$ cat config.mk
export PLATFORM = asap7
export DESIGN_NAME = mlp_serial_core_flat
export DESIGN_NICKNAME = d
export VERILOG_FILES = /design/src/rtl/mlp_serial_core_if.sv /design/src/rtl/mlp_serial_core.sv /design/src/flat_wrapper.sv
export SDC_FILE = /design/constraint.sdc
export NUM_CORES = 1
export LEC_CHECK = 0
export BUFFER_PORTS_ARGS = -buffer_cell BUFx4_ASAP7_75t_R
export CAP_MARGIN = 0
export CORE_MARGIN = 2
export CORE_UTILIZATION = 45
export CORNER = BC
export DETAILED_ROUTE_END_ITERATION = 8
export PLACE_DENSITY = 0.68
export SETUP_SLACK_MARGIN = 40.0
export SYNTH_ARGS = -nofsm -noshare
export SYNTH_HDL_FRONTEND = slang
export SYNTH_SLANG_ARGS = --single-unit
$ cat constraint.sdc
# times in ps, capacitances in fF
create_clock -name clk -period 1770 [get_ports clk]
set_input_delay 0 -clock clk [delete_from_list [all_inputs] [get_ports clk]]
set_output_delay 0 -clock clk [all_outputs]
set_load 2 [all_outputs]
$ cat src/rtl/mlp_serial_core_if.sv
`default_nettype none
// ============================================================================
// Module      : mlp_serial_core_if
// Description : Bundle of the weight-write, input-vector and result
//               handshake signals of mlp_serial_core.
//               slave  modport : the core side
//               master modport : the driving side (feature buffer, host)
//   wr_en/wr_addr/wr_data -> weight register-file write port
//   wr_err                <- one-cycle pulse when a write is dropped
//   in_valid/in_x         -> input vector (x[i] = in_x[i*XW +: XW])
//   in_ready              <- core can take a vector
//   out_valid/out_y       <- result vector (y[k] = out_y[k*OW +: OW])
//   out_ready             -> downstream accepts the result
//   busy                  <- core is computing
// Revision    : 1.0 - initial release
// ============================================================================
interface mlp_serial_core_if #(
    parameter int N_IN  = 4,
    parameter int N_HID = 4,
    parameter int N_OUT = 2,
    parameter int XW    = 5
);
    localparam int HW = 2 * XW + $clog2(N_IN);
    localparam int OW = HW + XW + $clog2(N_HID);
    localparam int NW = N_IN * N_HID + N_HID * N_OUT;
    localparam int AW = $clog2(NW);

    logic                  wr_en;
    logic [AW-1:0]         wr_addr;
    logic [XW-1:0]         wr_data;
    logic                  wr_err;
    logic                  in_valid;
    logic                  in_ready;
    logic [N_IN*XW-1:0]    in_x;
    logic                  out_valid;
    logic                  out_ready;
    logic [N_OUT*OW-1:0]   out_y;
    logic                  busy;

    modport slave (
        input  wr_en, wr_addr, wr_data, in_valid, in_x, out_ready,
        output wr_err, in_ready, out_valid, out_y, busy
    );

    modport master (
        output wr_en, wr_addr, wr_data, in_valid, in_x, out_ready,
        input  wr_err, in_ready, out_valid, out_y, busy
    );
endinterface
`default_nettype wire

$ cat src/rtl/mlp_serial_core.sv
`default_nettype none
// ============================================================================
// Module      : mlp_serial_core
// Description : Time-multiplexed two-layer perceptron
//               N_IN -> N_HID (ReLU) -> N_OUT using a single shared MAC.
//               Weights sit in an internal writable register file:
//                 w1(i,j) at j*N_IN + i
//                 w2(j,k) at N_IN*N_HID + k*N_HID + j
//               Ports:
//                 clk   : rising-edge clock
//                 rst_n : asynchronous active-low reset
//                 bus   : mlp_serial_core_if.slave (write port, input and
//                         output valid/ready handshakes, busy, wr_err)
//               Optional macro MLP_OUT_SAT_EN: clamp each y[k] to a signed
//               OSAT_W range before sign-extending to OW bits.
// Revision    : 1.0 - initial release
// ============================================================================
module mlp_serial_core #(
    parameter int N_IN   = 4,
    parameter int N_HID  = 4,
    parameter int N_OUT  = 2,
    parameter int XW     = 5,
    parameter int OSAT_W = 16
) (
    input wire              clk,
    input wire              rst_n,
    mlp_serial_core_if.slave bus
);
    localparam int HW = 2 * XW + $clog2(N_IN);
    localparam int OW = HW + XW + $clog2(N_HID);
    localparam int NW = N_IN * N_HID + N_HID * N_OUT;
    localparam int AW = $clog2(NW);

    localparam int c_n_l1 = N_IN * N_HID;
    localparam int c_imax = (N_IN > N_HID) ? N_IN : N_HID;
    localparam int c_iw   = (c_imax > 1) ? $clog2(c_imax) : 1;

    localparam logic signed [OW-1:0] c_sat_max =
        {{(OW-OSAT_W+1){1'b0}}, {(OSAT_W-1){1'b1}}};
    localparam logic signed [OW-1:0] c_sat_min =
        {{(OW-OSAT_W+1){1'b1}}, {(OSAT_W-1){1'b0}}};
`ifdef MLP_OUT_SAT_EN
    localparam bit c_sat_en = 1'b1;
`else
    localparam bit c_sat_en = 1'b0;
`endif

    typedef enum logic [1:0] {
        S_IDLE = 2'd0,
        S_L1   = 2'd1,
        S_L2   = 2'd2,
        S_DONE = 2'd3
    } state_t;

    state_t                   r_state;
    logic signed [XW-1:0]     r_w [NW];
    logic signed [XW-1:0]     r_x [N_IN];
    logic signed [HW-1:0]     r_h [N_HID];
    logic signed [OW-1:0]     r_y [N_OUT];
    logic signed [OW-1:0]     r_acc;
    logic [AW-1:0]            r_widx;
    logic [c_iw-1:0]          r_inner;
    logic                     r_out_valid;
    logic                     r_wr_err;

    logic                     w_busy;
    logic                     w_in_l1;
    logic signed [HW-1:0]     w_mul_a;
    logic signed [XW-1:0]     w_mul_b;
    logic signed [HW+XW-1:0]  w_prod;
    logic signed [OW-1:0]     w_acc_next;
    logic signed [HW-1:0]     w_relu;
    logic signed [OW-1:0]     w_y_next;
    logic                     w_inner_last;
    logic                     w_addr_ok;
    logic                     w_wr_ok;

    assign w_busy  = (r_state == S_L1) || (r_state == S_L2);
    assign w_in_l1 = (r_state == S_L1);

    // Both loops walk the weight file in address order, so one counter
    // addresses the weights. Operands are always taken from element 0 of
    // the x / h registers, which rotate one place per MAC cycle.
    assign w_mul_a    = w_in_l1 ? HW'(r_x[0]) : r_h[0];
    assign w_mul_b    = r_w[r_widx];
    assign w_prod     = w_mul_a * w_mul_b;
    assign w_acc_next = r_acc + OW'(w_prod);

    // A layer-1 sum is bounded by HW bits, so only the sign needs checking.
    assign w_relu = w_acc_next[OW-1] ? '0 : w_acc_next[HW-1:0];

    assign w_inner_last = w_in_l1 ? (r_inner == c_iw'(N_IN - 1))
                                  : (r_inner == c_iw'(N_HID - 1));

    assign w_addr_ok = ({1'b0, bus.wr_addr} < (AW+1)'(NW));
    assign w_wr_ok   = bus.wr_en && w_addr_ok && !w_busy;

    always_comb begin
        w_y_next = w_acc_next;
        if (c_sat_en) begin
            if (w_acc_next > c_sat_max) begin
                w_y_next = c_sat_max;
            end else if (w_acc_next < c_sat_min) begin
                w_y_next = c_sat_min;
            end
        end
    end

    always_ff @(posedge clk or negedge rst_n) begin
        if (!rst_n) begin
            r_state     <= S_IDLE;
            r_acc       <= '0;
            r_widx      <= '0;
            r_inner     <= '0;
            r_out_valid <= 1'b0;
            r_wr_err    <= 1'b0;
            for (int n = 0; n < NW; n++)    r_w[n] <= '0;
            for (int n = 0; n < N_IN; n++)  r_x[n] <= '0;
            for (int n = 0; n < N_HID; n++) r_h[n] <= '0;
            for (int n = 0; n < N_OUT; n++) r_y[n] <= '0;
        end else begin
            r_wr_err <= bus.wr_en && (!w_addr_ok || w_busy);
            // Writes are independent of the state update below, so a write
            // coinciding with an accept or an output handshake still lands.
            if (w_wr_ok) begin
                r_w[bus.wr_addr] <= bus.wr_data;
            end

            case (r_state)
                S_IDLE: begin
                    if (bus.in_valid) begin
                        for (int i = 0; i < N_IN; i++) begin
                            r_x[i] <= bus.in_x[i*XW +: XW];
                        end
                        r_acc   <= '0;
                        r_widx  <= '0;
                        r_inner <= '0;
                        r_state <= S_L1;
                    end
                end

                S_L1: begin
                    r_widx <= r_widx + AW'(1);
                    for (int i = 0; i < N_IN; i++) begin
                        r_x[i] <= r_x[(i + 1) % N_IN];
                    end
                    if (w_inner_last) begin
                        r_inner <= '0;
                        r_acc   <= '0;
                        // Hidden results shift in from the top so h[0]
                        // ends up in element 0 once the layer completes.
                        for (int n = 0; n < N_HID - 1; n++) begin
                            r_h[n] <= r_h[n + 1];
                        end
                        r_h[N_HID-1] <= w_relu;
                        if (r_widx == AW'(c_n_l1 - 1)) begin
                            r_state <= S_L2;
                        end
                    end else begin
                        r_inner <= r_inner + c_iw'(1);
                        r_acc   <= w_acc_next;
                    end
                end

                S_L2: begin
                    r_widx <= r_widx + AW'(1);
                    for (int n = 0; n < N_HID; n++) begin
                        r_h[n] <= r_h[(n + 1) % N_HID];
                    end
                    if (w_inner_last) begin
                        r_inner <= '0;
                        r_acc   <= '0;
                        for (int n = 0; n < N_OUT - 1; n++) begin
                            r_y[n] <= r_y[n + 1];
                        end
                        r_y[N_OUT-1] <= w_y_next;
                        if (r_widx == AW'(NW - 1)) begin
                            r_state     <= S_DONE;
                            r_out_valid <= 1'b1;
                        end
                    end else begin
                        r_inner <= r_inner + c_iw'(1);
                        r_acc   <= w_acc_next;
                    end
                end

                S_DONE: begin
                    if (bus.out_ready) begin
                        r_out_valid <= 1'b0;
                        r_state     <= S_IDLE;
                    end
                end

                default: r_state <= S_IDLE;
            endcase
        end
    end

    assign bus.in_ready  = (r_state == S_IDLE);
    assign bus.busy      = w_busy;
    assign bus.out_valid = r_out_valid;
    assign bus.wr_err    = r_wr_err;

    for (genvar k = 0; k < N_OUT; k++) begin : g_pack
        assign bus.out_y[k*OW +: OW] = r_y[k];
    end
endmodule
`default_nettype wire
$ cat src/flat_wrapper.sv
// flat-port wrapper written by rule: the top's interface ports become plain ports
module mlp_serial_core_flat 
#(
    parameter int N_IN   = 4,
    parameter int N_HID  = 4,
    parameter int N_OUT  = 2,
    parameter int XW     = 5,
    parameter int OSAT_W = 16
)
  (clk, rst_n, bus_wr_en, bus_wr_addr, bus_wr_data, bus_in_valid, bus_in_x, bus_out_ready, bus_wr_err, bus_in_ready, bus_out_valid, bus_out_y, bus_busy);
  mlp_serial_core_if #(.N_IN(N_IN), .N_HID(N_HID), .N_OUT(N_OUT), .XW(XW)) bus_i ();
  input wire clk;
  input wire rst_n;
  input wire logic [$bits(bus_i.wr_en)-1:0] bus_wr_en;
  input wire logic [$bits(bus_i.wr_addr)-1:0] bus_wr_addr;
  input wire logic [$bits(bus_i.wr_data)-1:0] bus_wr_data;
  input wire logic [$bits(bus_i.in_valid)-1:0] bus_in_valid;
  input wire logic [$bits(bus_i.in_x)-1:0] bus_in_x;
  input wire logic [$bits(bus_i.out_ready)-1:0] bus_out_ready;
  output wire logic [$bits(bus_i.wr_err)-1:0] bus_wr_err;
  output wire logic [$bits(bus_i.in_ready)-1:0] bus_in_ready;
  output wire logic [$bits(bus_i.out_valid)-1:0] bus_out_valid;
  output wire logic [$bits(bus_i.out_y)-1:0] bus_out_y;
  output wire logic [$bits(bus_i.busy)-1:0] bus_busy;
  assign bus_i.wr_en = bus_wr_en;
  assign bus_i.wr_addr = bus_wr_addr;
  assign bus_i.wr_data = bus_wr_data;
  assign bus_i.in_valid = bus_in_valid;
  assign bus_i.in_x = bus_in_x;
  assign bus_i.out_ready = bus_out_ready;
  assign bus_wr_err = bus_i.wr_err;
  assign bus_in_ready = bus_i.in_ready;
  assign bus_out_valid = bus_i.out_valid;
  assign bus_out_y = bus_i.out_y;
  assign bus_busy = bus_i.busy;
  mlp_serial_core #(.N_IN(N_IN), .N_HID(N_HID), .N_OUT(N_OUT), .XW(XW), .OSAT_W(OSAT_W)) u_core (.clk(clk), .rst_n(rst_n), .bus(bus_i));
endmodule
==> results of run 1 <==
layer usage:
metal / GRT usage / part of all wire / vias up
M1: - / - / 5681
M2: 0.198 / 0.37 / 9081
M3: 0.176 / 0.52 / 920
M4: 0.0126 / 0.082 / 93
M5: 0.0124 / 0.023 / 0
M6: 0 / 0 / 0
M7: 0 / 0 / -
sequential cells by signal (all words and copies together), names as in the netlist:
name and count:
u_core.r_w 120, u_core.r_h 48, u_core.bus.out_y 38, u_core.r_x 20
u_core.r_acc 19, u_core.r_widx 5, u_core.r_inner 2, u_core.r_state 2
u_core.bus.out_valid 1, u_core.bus.wr_err 1
area by class of cell:
class                   instances  area share
clock buffers                  23      0.0236
clock inverters                 4     0.00174
inverters                     135      0.0227
multi-input cells            1099       0.451
flip-flops and latches        256       0.374
well taps                     164      0.0184
tie cells                     256      0.0431
repair buffers                200      0.0654
worst min path at each step:
stage / start / endpoint / slack, ps
5_1_grt: bus_wr_data[3] / u_core.r_w[68] / 3
2_1_floorplan: rst_n / u_core.bus.out_valid / -17
6_report: bus_wr_data[3] / u_core.r_w[68] / 3
3_3_place_gp: rst_n / u_core.r_x[8] / 18
4_1_cts: bus_out_ready / u_core.r_state[1] / 1
3_5_place_dp: rst_n / u_core.r_x[7] / 18
through the flow:
stage,hold WS [ps],std cells,cell area (µm²)
5_1_grt,2.68,2137,260
6_report,2.68,2137,260
2_1_floorplan,-16.9,1831,238
3_5_place_dp,18.2,1993,245
4_1_cts,1.25,2136,260
3_3_place_gp,18.1,1993,245
worst max-delay path: cells and delay by family, from the launching register on:
| family | cells | cell delay [ps] |
|---|---|---|
| AOI/OAI and AO/OA | 9 | 253 |
| xor gates and xnor gates | 1 | 21 |
| adders and majority gates | 6 | 254 |
| buffers and inverters | 3 | 130 |
| DFF | 1 | 103 |
| and+or+nand+nor | 5 | 127 |
cell families after synthesis:
| logic type | Yosys count | share of synthesized area |
|---|---|---|
| simple gates | 510 | 0.199 |
| compound gates | 467 | 0.223 |
| flops | 256 | 0.428 |
| buf+inv | 220 | 0.0560 |
| xor+xnor | 65 | 0.0460 |
| fa+ha+maj | 57 | 0.0484 |
| other cells | 1 | 0.000193 |
cells in the final DEF (no fill, tap or decap), drive strengths merged, types with 35 or more instances in the layout:
cell type and instances:
AND2 103, AOI21 80, OR3 35, FA 48
OA211 55, AND3 64, DFFASRHQN 256, OA21 43
TIEHI 256, NOR2 168, XNOR2 49, NAND2 107
AO21 209, BUF 223, INV 139
==> results.md, run 1 <==
* Synthesized cell area at between 200 and 250 µm²
* Synth warn at 1
* Grt ovf at 0
* Row count at 82
* CP max stage cell: DFFASRHQNx1
* Setup crit end kind: flip-flop
* # fillers at roughly 2,500
* Startpoint types: flip-flop
* H-tree depth at 1
* CP max stage delay at 103 ps
* Core Area at 495 µm²
* Top Ports at 77
* Synth area leader: DFFASRHQNx1
* Postcts setup bufs at 0
* CTS buffer count at 16
* Total negative slack at 0 ps
* Violated checks: slew limit
* Setup slack at placement at roughly 860 ps
* Slew @ Worst Pin at 421 ps
* Die X at approximately 26 µm
* Synth cell count leaders: DFFASRHQNx1, AO21x1, NOR2x1
* Sink Count at ~260
* Final worst-path setup slack at 846 ps
* Slew Viols, Final at 75
* Worst hold path type: primary input to flip-flop
* Vias in the first global route at 14,200
* Post-synth top flop: DFFASRHQNx1
* Cell mode on critical path: FAx1
* Routed length per instance at between 2 and 2.5 µm
* Period minus WS final at a little over 900 ps
* GPL Wtd Cong at between 0.5 and 0.6
* Routed WL at ~4900 µm
* Post-synth ARST share at 1.00
* Post-DRT Antenna Nets at 0
* CTS resizes at 0
* Slew HR at -0.316
* First-pass GRT wire length at 7690 µm
* Final Skew at between 8 and 9 ps
* Final period util at 0.522
* Mean post-synth cell area at about 0.14 µm²
* Number of different library cells in the post-synthesis netlist at 44
* Final number of hold-violating endpoints at 0
* Detailed Place HPWL at between 3000 and 4000 µm
* CP Cell Sequence: INVx1, OA211x2, OR3x1, AO33x2, OR2x2, NAND2x1, FAx1, INVx1, FAx1, FAx1, FAx1, INVx1, FAx1, OA211x2, AOI221x1, OR3x1, OA211x2, AO221x1, AND3x1, MAJx2, OA221x2, OA21x2, XOR2x2, AOI21x1
* Routed vias/inst at approximately 7.4
* Die Height at about 26 µm
* Status: complete, but fails checks
* Final setup viols at 0
* Share of the synthesized area in the top cell type at 0.428
* Detailed Routing Iterations Pass 1 at 4
* CTS tree: done
* CTS root buf: BUFx8
* Fraction of layout cells with a size suffix above 1 at 0.276
* Worst R2R Start: u_core.r_widx[0]
* R2R depth at 24
* Critical path arrival at 971 ps
* Crit path from: u_core.r_widx[0]
* CP endpoint: u_core.bus.out_y[34]
* Crit path kind: flip-flop to flip-flop
* CTS Hold Bufs at between 100 and 150
* Die Area at roughly 700 µm²
* Clk Latency, worst-skew pair at around 67 ps
* WL M2 at around 1800 µm
* Crit path max fanout at 31
* Reg2reg end: u_core.bus.out_y[34]
* Detailed Route Iter0 Violations at 433
* Hold depth at 4
* Yosys reg bits at about 260
* CTS max path bufs at 3
* DR vias at 15,800
* Ant diodes at 0
* Register area at around 97 µm²
* Top-count cell post-synth: DFFASRHQNx1
* Req. time, crit path at between 1500 and 2000 ps
* MaxCap Viol Count at 0
* Seq/Total Area, Yosys at 0.428
* Nets@finish at 2,047
* Cells after Synth at approximately 1,600
* Area of the multi-input gates at around 120 µm²
* Top post-synthesis cells by area: DFFASRHQNx1, AO21x1, NOR2x1, FAx1, NAND2x1
* Layout area overhead at 14.4%
* M3 wire len at 2550 µm
* Core Util, Final at 0.525
* Largest net degree at the start of global routing at 135
* Port buffer count at 76
* Drt drc at 0
* Reg clk slew, reported paths at around 18 ps
* GRT Total Usage at 0.0824
* FF-to-FF setup slack at ~850 ps
* M4 WL at between 400 and 500 µm
* Max Clk Rate at roughly 1.1 GHz
* Starting Density at 0.458
* RSZ-0062 raised after global routing: no
Power of run 1 is left out: the tool's default activity adds up to more than one toggle a clock period on the data nets, which glitch-free logic cannot reach.
==> run 2, diff against run 1 <==
==> constraint.sdc (replaced) <==
# times in ps, capacitances in fF
create_clock -name clk -period 950 [get_ports clk]
set_input_delay 0 -clock clk [delete_from_list [all_inputs] [get_ports clk]]
set_output_delay 0 -clock clk [all_outputs]
set_load 2 [all_outputs]
==> results.md, run 2 (synthesis gave the netlist of run 1 again) <==
* Sink Count at 256 (unchanged)
* Slew @ Worst Pin at 248 ps (-173 ps)
* Drt drc at 0 (unchanged)
* Core Area at 495 µm² (unchanged)
* Final setup viols at 0 (unchanged)
* Vias in the first global route at 14,100 (-0.42%)
* Worst hold path type: primary input to flip-flop
* Req. time, crit path at 995 ps (-821 ps)
* Ant diodes at 0 (unchanged)
* MaxCap Viol Count at 0 (unchanged)
* Fraction of layout cells with a size suffix above 1 at 0.275 (-0.00110)
* Die X at 26.5 µm (unchanged)
* Slew HR at 0.226 (+0.542)
* Most frequent cells in the layout: DFFASRHQNx1, TIEHIx1, AO21x1
* First-pass GRT wire length at 7630 µm (-0.77%)
* Die Height at 26.5 µm (unchanged)
* CTS tree: done
* Starting Density at 0.458 (unchanged)
* Detailed Routing Iterations Pass 1 at 4 (unchanged)
* Detailed Place HPWL at 3390 µm (-1.0%)
* CTS root buf: BUFx8
* Slew Viols, Final at 0 (-100%)
* Max FFs per register at 120 (unchanged)
* Clk Latency, worst-skew pair at 66 ps (-2 ps)
* DR vias at 15,800 (-0.095%)
* Status: complete, no violations
* Max Clk Rate at 1.17 GHz (+8.1%)
* Row count at 82 (unchanged)
* R2R depth at 24 (unchanged)
* Hold depth at 6 (+2)
* # fillers at 2,500 (+0.36%)
* Port buffer count at 76 (unchanged)
* Detailed Route Iter0 Violations at 438 (+1.2%)
* M4 WL at 372 µm (-7.2%)
* Routed length per instance at 2.26 µm (-1.0%)
* H-tree depth at 1 (unchanged)
* Top Ports at 77 (unchanged)
* Crit path kind: flip-flop to flip-flop
* Final number of hold-violating endpoints at 0 (unchanged)
* CTS max path bufs at 3 (unchanged)
* Largest reg by FF count: u_core.r_w
* Largest net degree at the start of global routing at 103 (-24%)
* Critical path arrival at 900 ps (-71 ps)
* Grt ovf at 0 (unchanged)
* M3 wire len at 2500 µm (-2.0%)
* Startpoint types: flip-flop
* Layout area overhead at 14.0%
* Die Area at 700 µm² (unchanged)
* RSZ-0062 raised after global routing: no
* GPL Wtd Cong at 0.599 (+1.8%)
* Crit path max fanout at 19 (-39%)
* Routed vias/inst at 7.39 (about the same)
* Nets@finish at 2,046 (-0.049%)
* Setup crit end kind: flip-flop
* Final period util at 0.899 (+0.377)
* Final Skew at 7.11 ps (-1.46 ps)
* Post-DRT Antenna Nets at 0 (unchanged)
* WL M2 at 1860 µm (+1.5%)
* Reg clk slew, reported paths at 19 ps (about the same)
* Hold slack at 0.970 ps (-1.71 ps)
* CTS buffer count at 15 (-1)
* Period minus WS final at 854 ps (-69.5 ps)
* Total negative slack at 0 ps (unchanged)
* GRT Total Usage at 0.0817 (-0.000716)
* Post-DP Area at 245 µm² (about the same)
* Routed WL at 4830 µm (-1.2%)
* Finished Cell Area at 259 µm² (-0.37%)
[run 2: cell count changes in the layout (fill, tap and decap cells not counted)]
cell     delta
BUFx6f      +2
INVx3       +1
BUFx8       +2
BUFx16f     -2
BUFx3       -1
INVx11      -1
INVx5       +1
BUFx12      -3
BUFx2       -2
[run 2: path summary, 6_finish.rpt]
check	endpoint	slack, ps	start
setup reg to reg	u_core.r_acc[15]	96	u_core.r_widx[1]
hold reg to reg	u_core.r_h[24]	35	u_core.r_h[12]
max in group asynchronous	u_core.r_w[60]	850	rst_n
min in group asynchronous	u_core.r_h[26]	2	rst_n
setup / recovery	u_core.r_acc[15]	96	u_core.r_widx[1]
hold / removal	u_core.bus.wr_err	1	bus_wr_addr[4]
[run 2: through the flow]
step / util / worst slack [ps] / instances
floorplan: - / 201 / 1831
global placement: 0.494 / 120 / 1994
detailed placement: 0.494 / 102 / 1994
CTS: 0.523 / 101 / 2133
global route: 0.523 / 67.7 / 2134
finish: 0.523 / 95.6 / 2134
[run 2: layout make-up]
cell class,count,area [µm²],area share
Multi-Input combinational cell,1099,117,0.453
Sequential cell,256,97.0,0.375
Timing Repair Buffer,200,17.2,0.0665
Tie cell,256,11.2,0.0433
Inverter,135,5.90,0.0228
Clock buffer,19,4.97,0.0192
Tap cell,164,4.78,0.0185
Clock inverter,5,0.437,0.00169
[run 2: worst max-delay path, stage by stage (launching register included)]
cell	delay, ps
DFFASRHQNx1	87
INVx1	56
AND2x2	39
AO22x1	22
OA33x2	35
NAND2x1	46
NAND2x1	18
FAx1	42
INVx1	16
FAx1	46
FAx1	57
FAx1	54
INVx1	15
FAx1	34
OA211x2	29
AOI221x1	23
OR3x1	27
OA211x2	29
AO221x1	23
AND3x1	24
MAJx2	28
OA221x2	29
OA21x2	19
XOR2x2	21
OAI22x1	9
[run 2: routing by layer]
metal | part of all wire | up-vias | global-route usage
M7 | 0 | - | 0
M1 | - | 5678 | -
M4 | 0.077 | 106 | 0.0122
M2 | 0.38 | 9080 | 0.198
M6 | 0 | 0 | 0
M3 | 0.52 | 896 | 0.174
M5 | 0.022 | 0 | 0.0116
[run 2: repair_timing]
item / CTS / global route
endpoints found under the setup margin: 0 / 0
hold buffers: 115 / 1
hold endpoints to repair: 246 / 3
setup buffers: 0 / 0
Power of run 2 is left out for the same reason.
==> run 3, diff against run 2 <==
--- a/config.mk
+++ b/config.mk
@@ -11,6 +11,7 @@
 export CORE_UTILIZATION = 45
 export CORNER = BC
 export DETAILED_ROUTE_END_ITERATION = 8
+export GPL_TIMING_DRIVEN = 0
 export PLACE_DENSITY = 0.68
 export SETUP_SLACK_MARGIN = 40.0
 export SYNTH_ARGS = -nofsm -noshare
==> constraint.sdc (replaced) <==
# times in ps, capacitances in fF
create_clock -name clk -period 1094 [get_ports clk]
set_input_delay 0 -clock clk [delete_from_list [all_inputs] [get_ports clk]]
set_output_delay 0 -clock clk [all_outputs]
set_load 2 [all_outputs]
==> results.md, run 3 (synthesis gave the netlist of run 1 again) <==
* Routed WL at 5130 µm (+6.2%)
* Final Skew at 7.09 ps (-0.0191 ps)
* Row count at 82 (unchanged)
* M4 WL at 405 µm (+8.9%)
* Port buffer count at 76 (unchanged)
* CTS tree: done
* Core Area at 495 µm² (unchanged)
* CTS resizes at 0
* Status: complete, no violations
* FF-to-FF setup slack at 251 ps (+155 ps)
* RSZ-0062 raised after global routing: no
* Routed vias/inst at 7.28 (-1.4%)
* H-tree depth at 1 (unchanged)
* Detailed Routing Iterations Pass 1 at 6 (+2)
* Worst hold path type: primary input to flip-flop
* Detailed Route Iter0 Violations at 401 (-8.4%)
* GPL Wtd Cong at 0.578 (-3.6%)
* Post-DRT Antenna Nets at 0 (unchanged)
* Die Area at 700 µm² (unchanged)
* Clk Latency, worst-skew pair at 67 ps (about the same)
* Sink Count at 256 (unchanged)
* Detailed Place HPWL at 3750 µm (+11%)
* Most frequent cells in the layout: DFFASRHQNx1, TIEHIx1, BUFx2
* Largest reg by FF count: u_core.r_w
* Fraction of layout cells with a size suffix above 1 at 0.314 (+0.0394)
* Largest net degree at the start of global routing at 88 (-15%)
* CP max stage cell: FAx1
* Crit path from: u_core.r_widx[0]
* DR vias at 16,400 (+4.0%)
* Reg2reg end: u_core.r_acc[15]
* Slew Viols, Final at 0 (unchanged)
* CTS Hold Bufs at 149 (+30%)
* Delay-heaviest family, CP: adder cells
* Reg clk slew, reported paths at 13 ps (-6 ps)
* Req. time, crit path at 1142 ps (+146 ps)
* CTS buffer count at 16 (+1)
* Final period util at 0.771 (-0.129)
* Slew HR at 0.376 (+0.150)
* R2R depth at 27 (+13%)
* Startpoint types: flip-flop
* Worst Min Path Start: bus_wr_addr[4]
* Top Ports at 77 (unchanged)
* Vias in the first global route at 15,100 (+7.2%)
* Total negative slack at 0 ps (unchanged)
* Max FFs per register at 120 (unchanged)
* Cell mode on critical path: FAx1
* Hold worst-path end: u_core.bus.wr_err
* Worst R2R Start: u_core.r_widx[0]
* CTS root buf: BUFx8
* Period minus WS final at 843 ps (-11.3 ps)
* Postcts setup bufs at 0 (unchanged)
* Grt ovf at 0 (unchanged)
* Ant diodes at 0 (unchanged)
* Critical path arrival at 891 ps (-9 ps)
* Die X at 26.5 µm (unchanged)
* Final number of hold-violating endpoints at 0 (unchanged)
* Die Height at 26.5 µm (unchanged)
* Hold depth at 6 (unchanged)
* Final setup viols at 0 (unchanged)
* First-pass GRT wire length at 8080 µm (+6.0%)
* Routed length per instance at 2.28 µm (+0.70%)
* CP max stage delay at 58 ps (-28 ps)
* Nets@finish at 2,160 (+5.6%)
* CTS max path bufs at 3 (unchanged)
* M3 wire len at 2700 µm (+8.1%)
* Slew @ Worst Pin at 200 ps (-47.9 ps)
* GRT Total Usage at 0.0874 (+0.00570)
* WL M2 at 1910 µm (+2.7%)
* Drt drc at 0 (unchanged)
* Worst path bufs/invs at 6 (+3)
* Max Clk Rate at 1.19 GHz (+1.3%)
* Layout area overhead at 18.5%
* Setup crit end kind: flip-flop
* Starting Density at 0.458 (unchanged)
* MaxCap Viol Count at 0 (unchanged)
* Crit path kind: flip-flop to flip-flop
* Crit path max fanout at 10 (-9)
[run 3: cell types whose count changed in the layout (fill, tap and decap cells not counted)]
cell,change
INVx3,-2
BUFx6f,-1
BUFx8,-1
BUFx12,+1
CKINVDCx5p33,+1
BUFx2,+111
BUFx12f,+2
AND3x1,+1
AND3x2,-1
BUFx16f,+5
AO21x2,-1
AO21x1,+1
[run 3: worst max path at each step]
| stage | end | cells after the start |
|---|---|---|
| after CTS | u_core.r_acc[15] | 27 |
| after floorplan | u_core.r_acc[15] | 28 |
| after detailed placement | u_core.r_acc[15] | 27 |
| after global routing | u_core.r_acc[15] | 27 |
| after global placement | u_core.r_acc[15] | 27 |
| final | u_core.r_acc[15] | 27 |
[run 3: layer usage]
metal / vias to the layer above / part of all wire / global-route usage
M1: 5907 / - / -
M2: 9504 / 0.37 / 0.207
M3: 887 / 0.53 / 0.192
M4: 85 / 0.079 / 0.0110
M5: 5 / 0.022 / 0.0130
M6: 0 / 0.00039 / 0
M7: - / 0 / 0
[run 3: tightest hold or removal path, stage by stage]
cell and delay [ps]:
BUFx2 10, BUFx4 19, BUFx2 13, AO21x1 12
AND2x2 13, BUFx2 12
[run 3: final cells by class]
| class | instances | area, µm² |
|---|---|---|
| Buffer | 85 | 6.79 |
| Timing Repair Buffer | 228 | 19.6 |
| Clock buffer | 23 | 5.92 |
| Tap cell | 164 | 4.78 |
| Sequential cell | 256 | 97.0 |
| Multi-Input combinational cell | 1099 | 117 |
| Clock inverter | 4 | 0.612 |
| Fill cell | 2518 | 226 |
| Tie cell | 256 | 11.2 |
| Inverter | 135 | 5.90 |
[run 3: through the flow]
stage	util	hold slack, ps	setup slack, ps	instance area (µm²)	cells
after CTS	0.543	0.391	261	269	2250
after detailed placement	0.508	12.9	265	252	2074
final	0.543	4.21	251	269	2250
after floorplan	-	-16.9	345	238	1831
after global placement	0.506	20.9	272	251	2071
after global routing	0.543	1.52	223	269	2250
Power of run 3 is left out for the same reason.
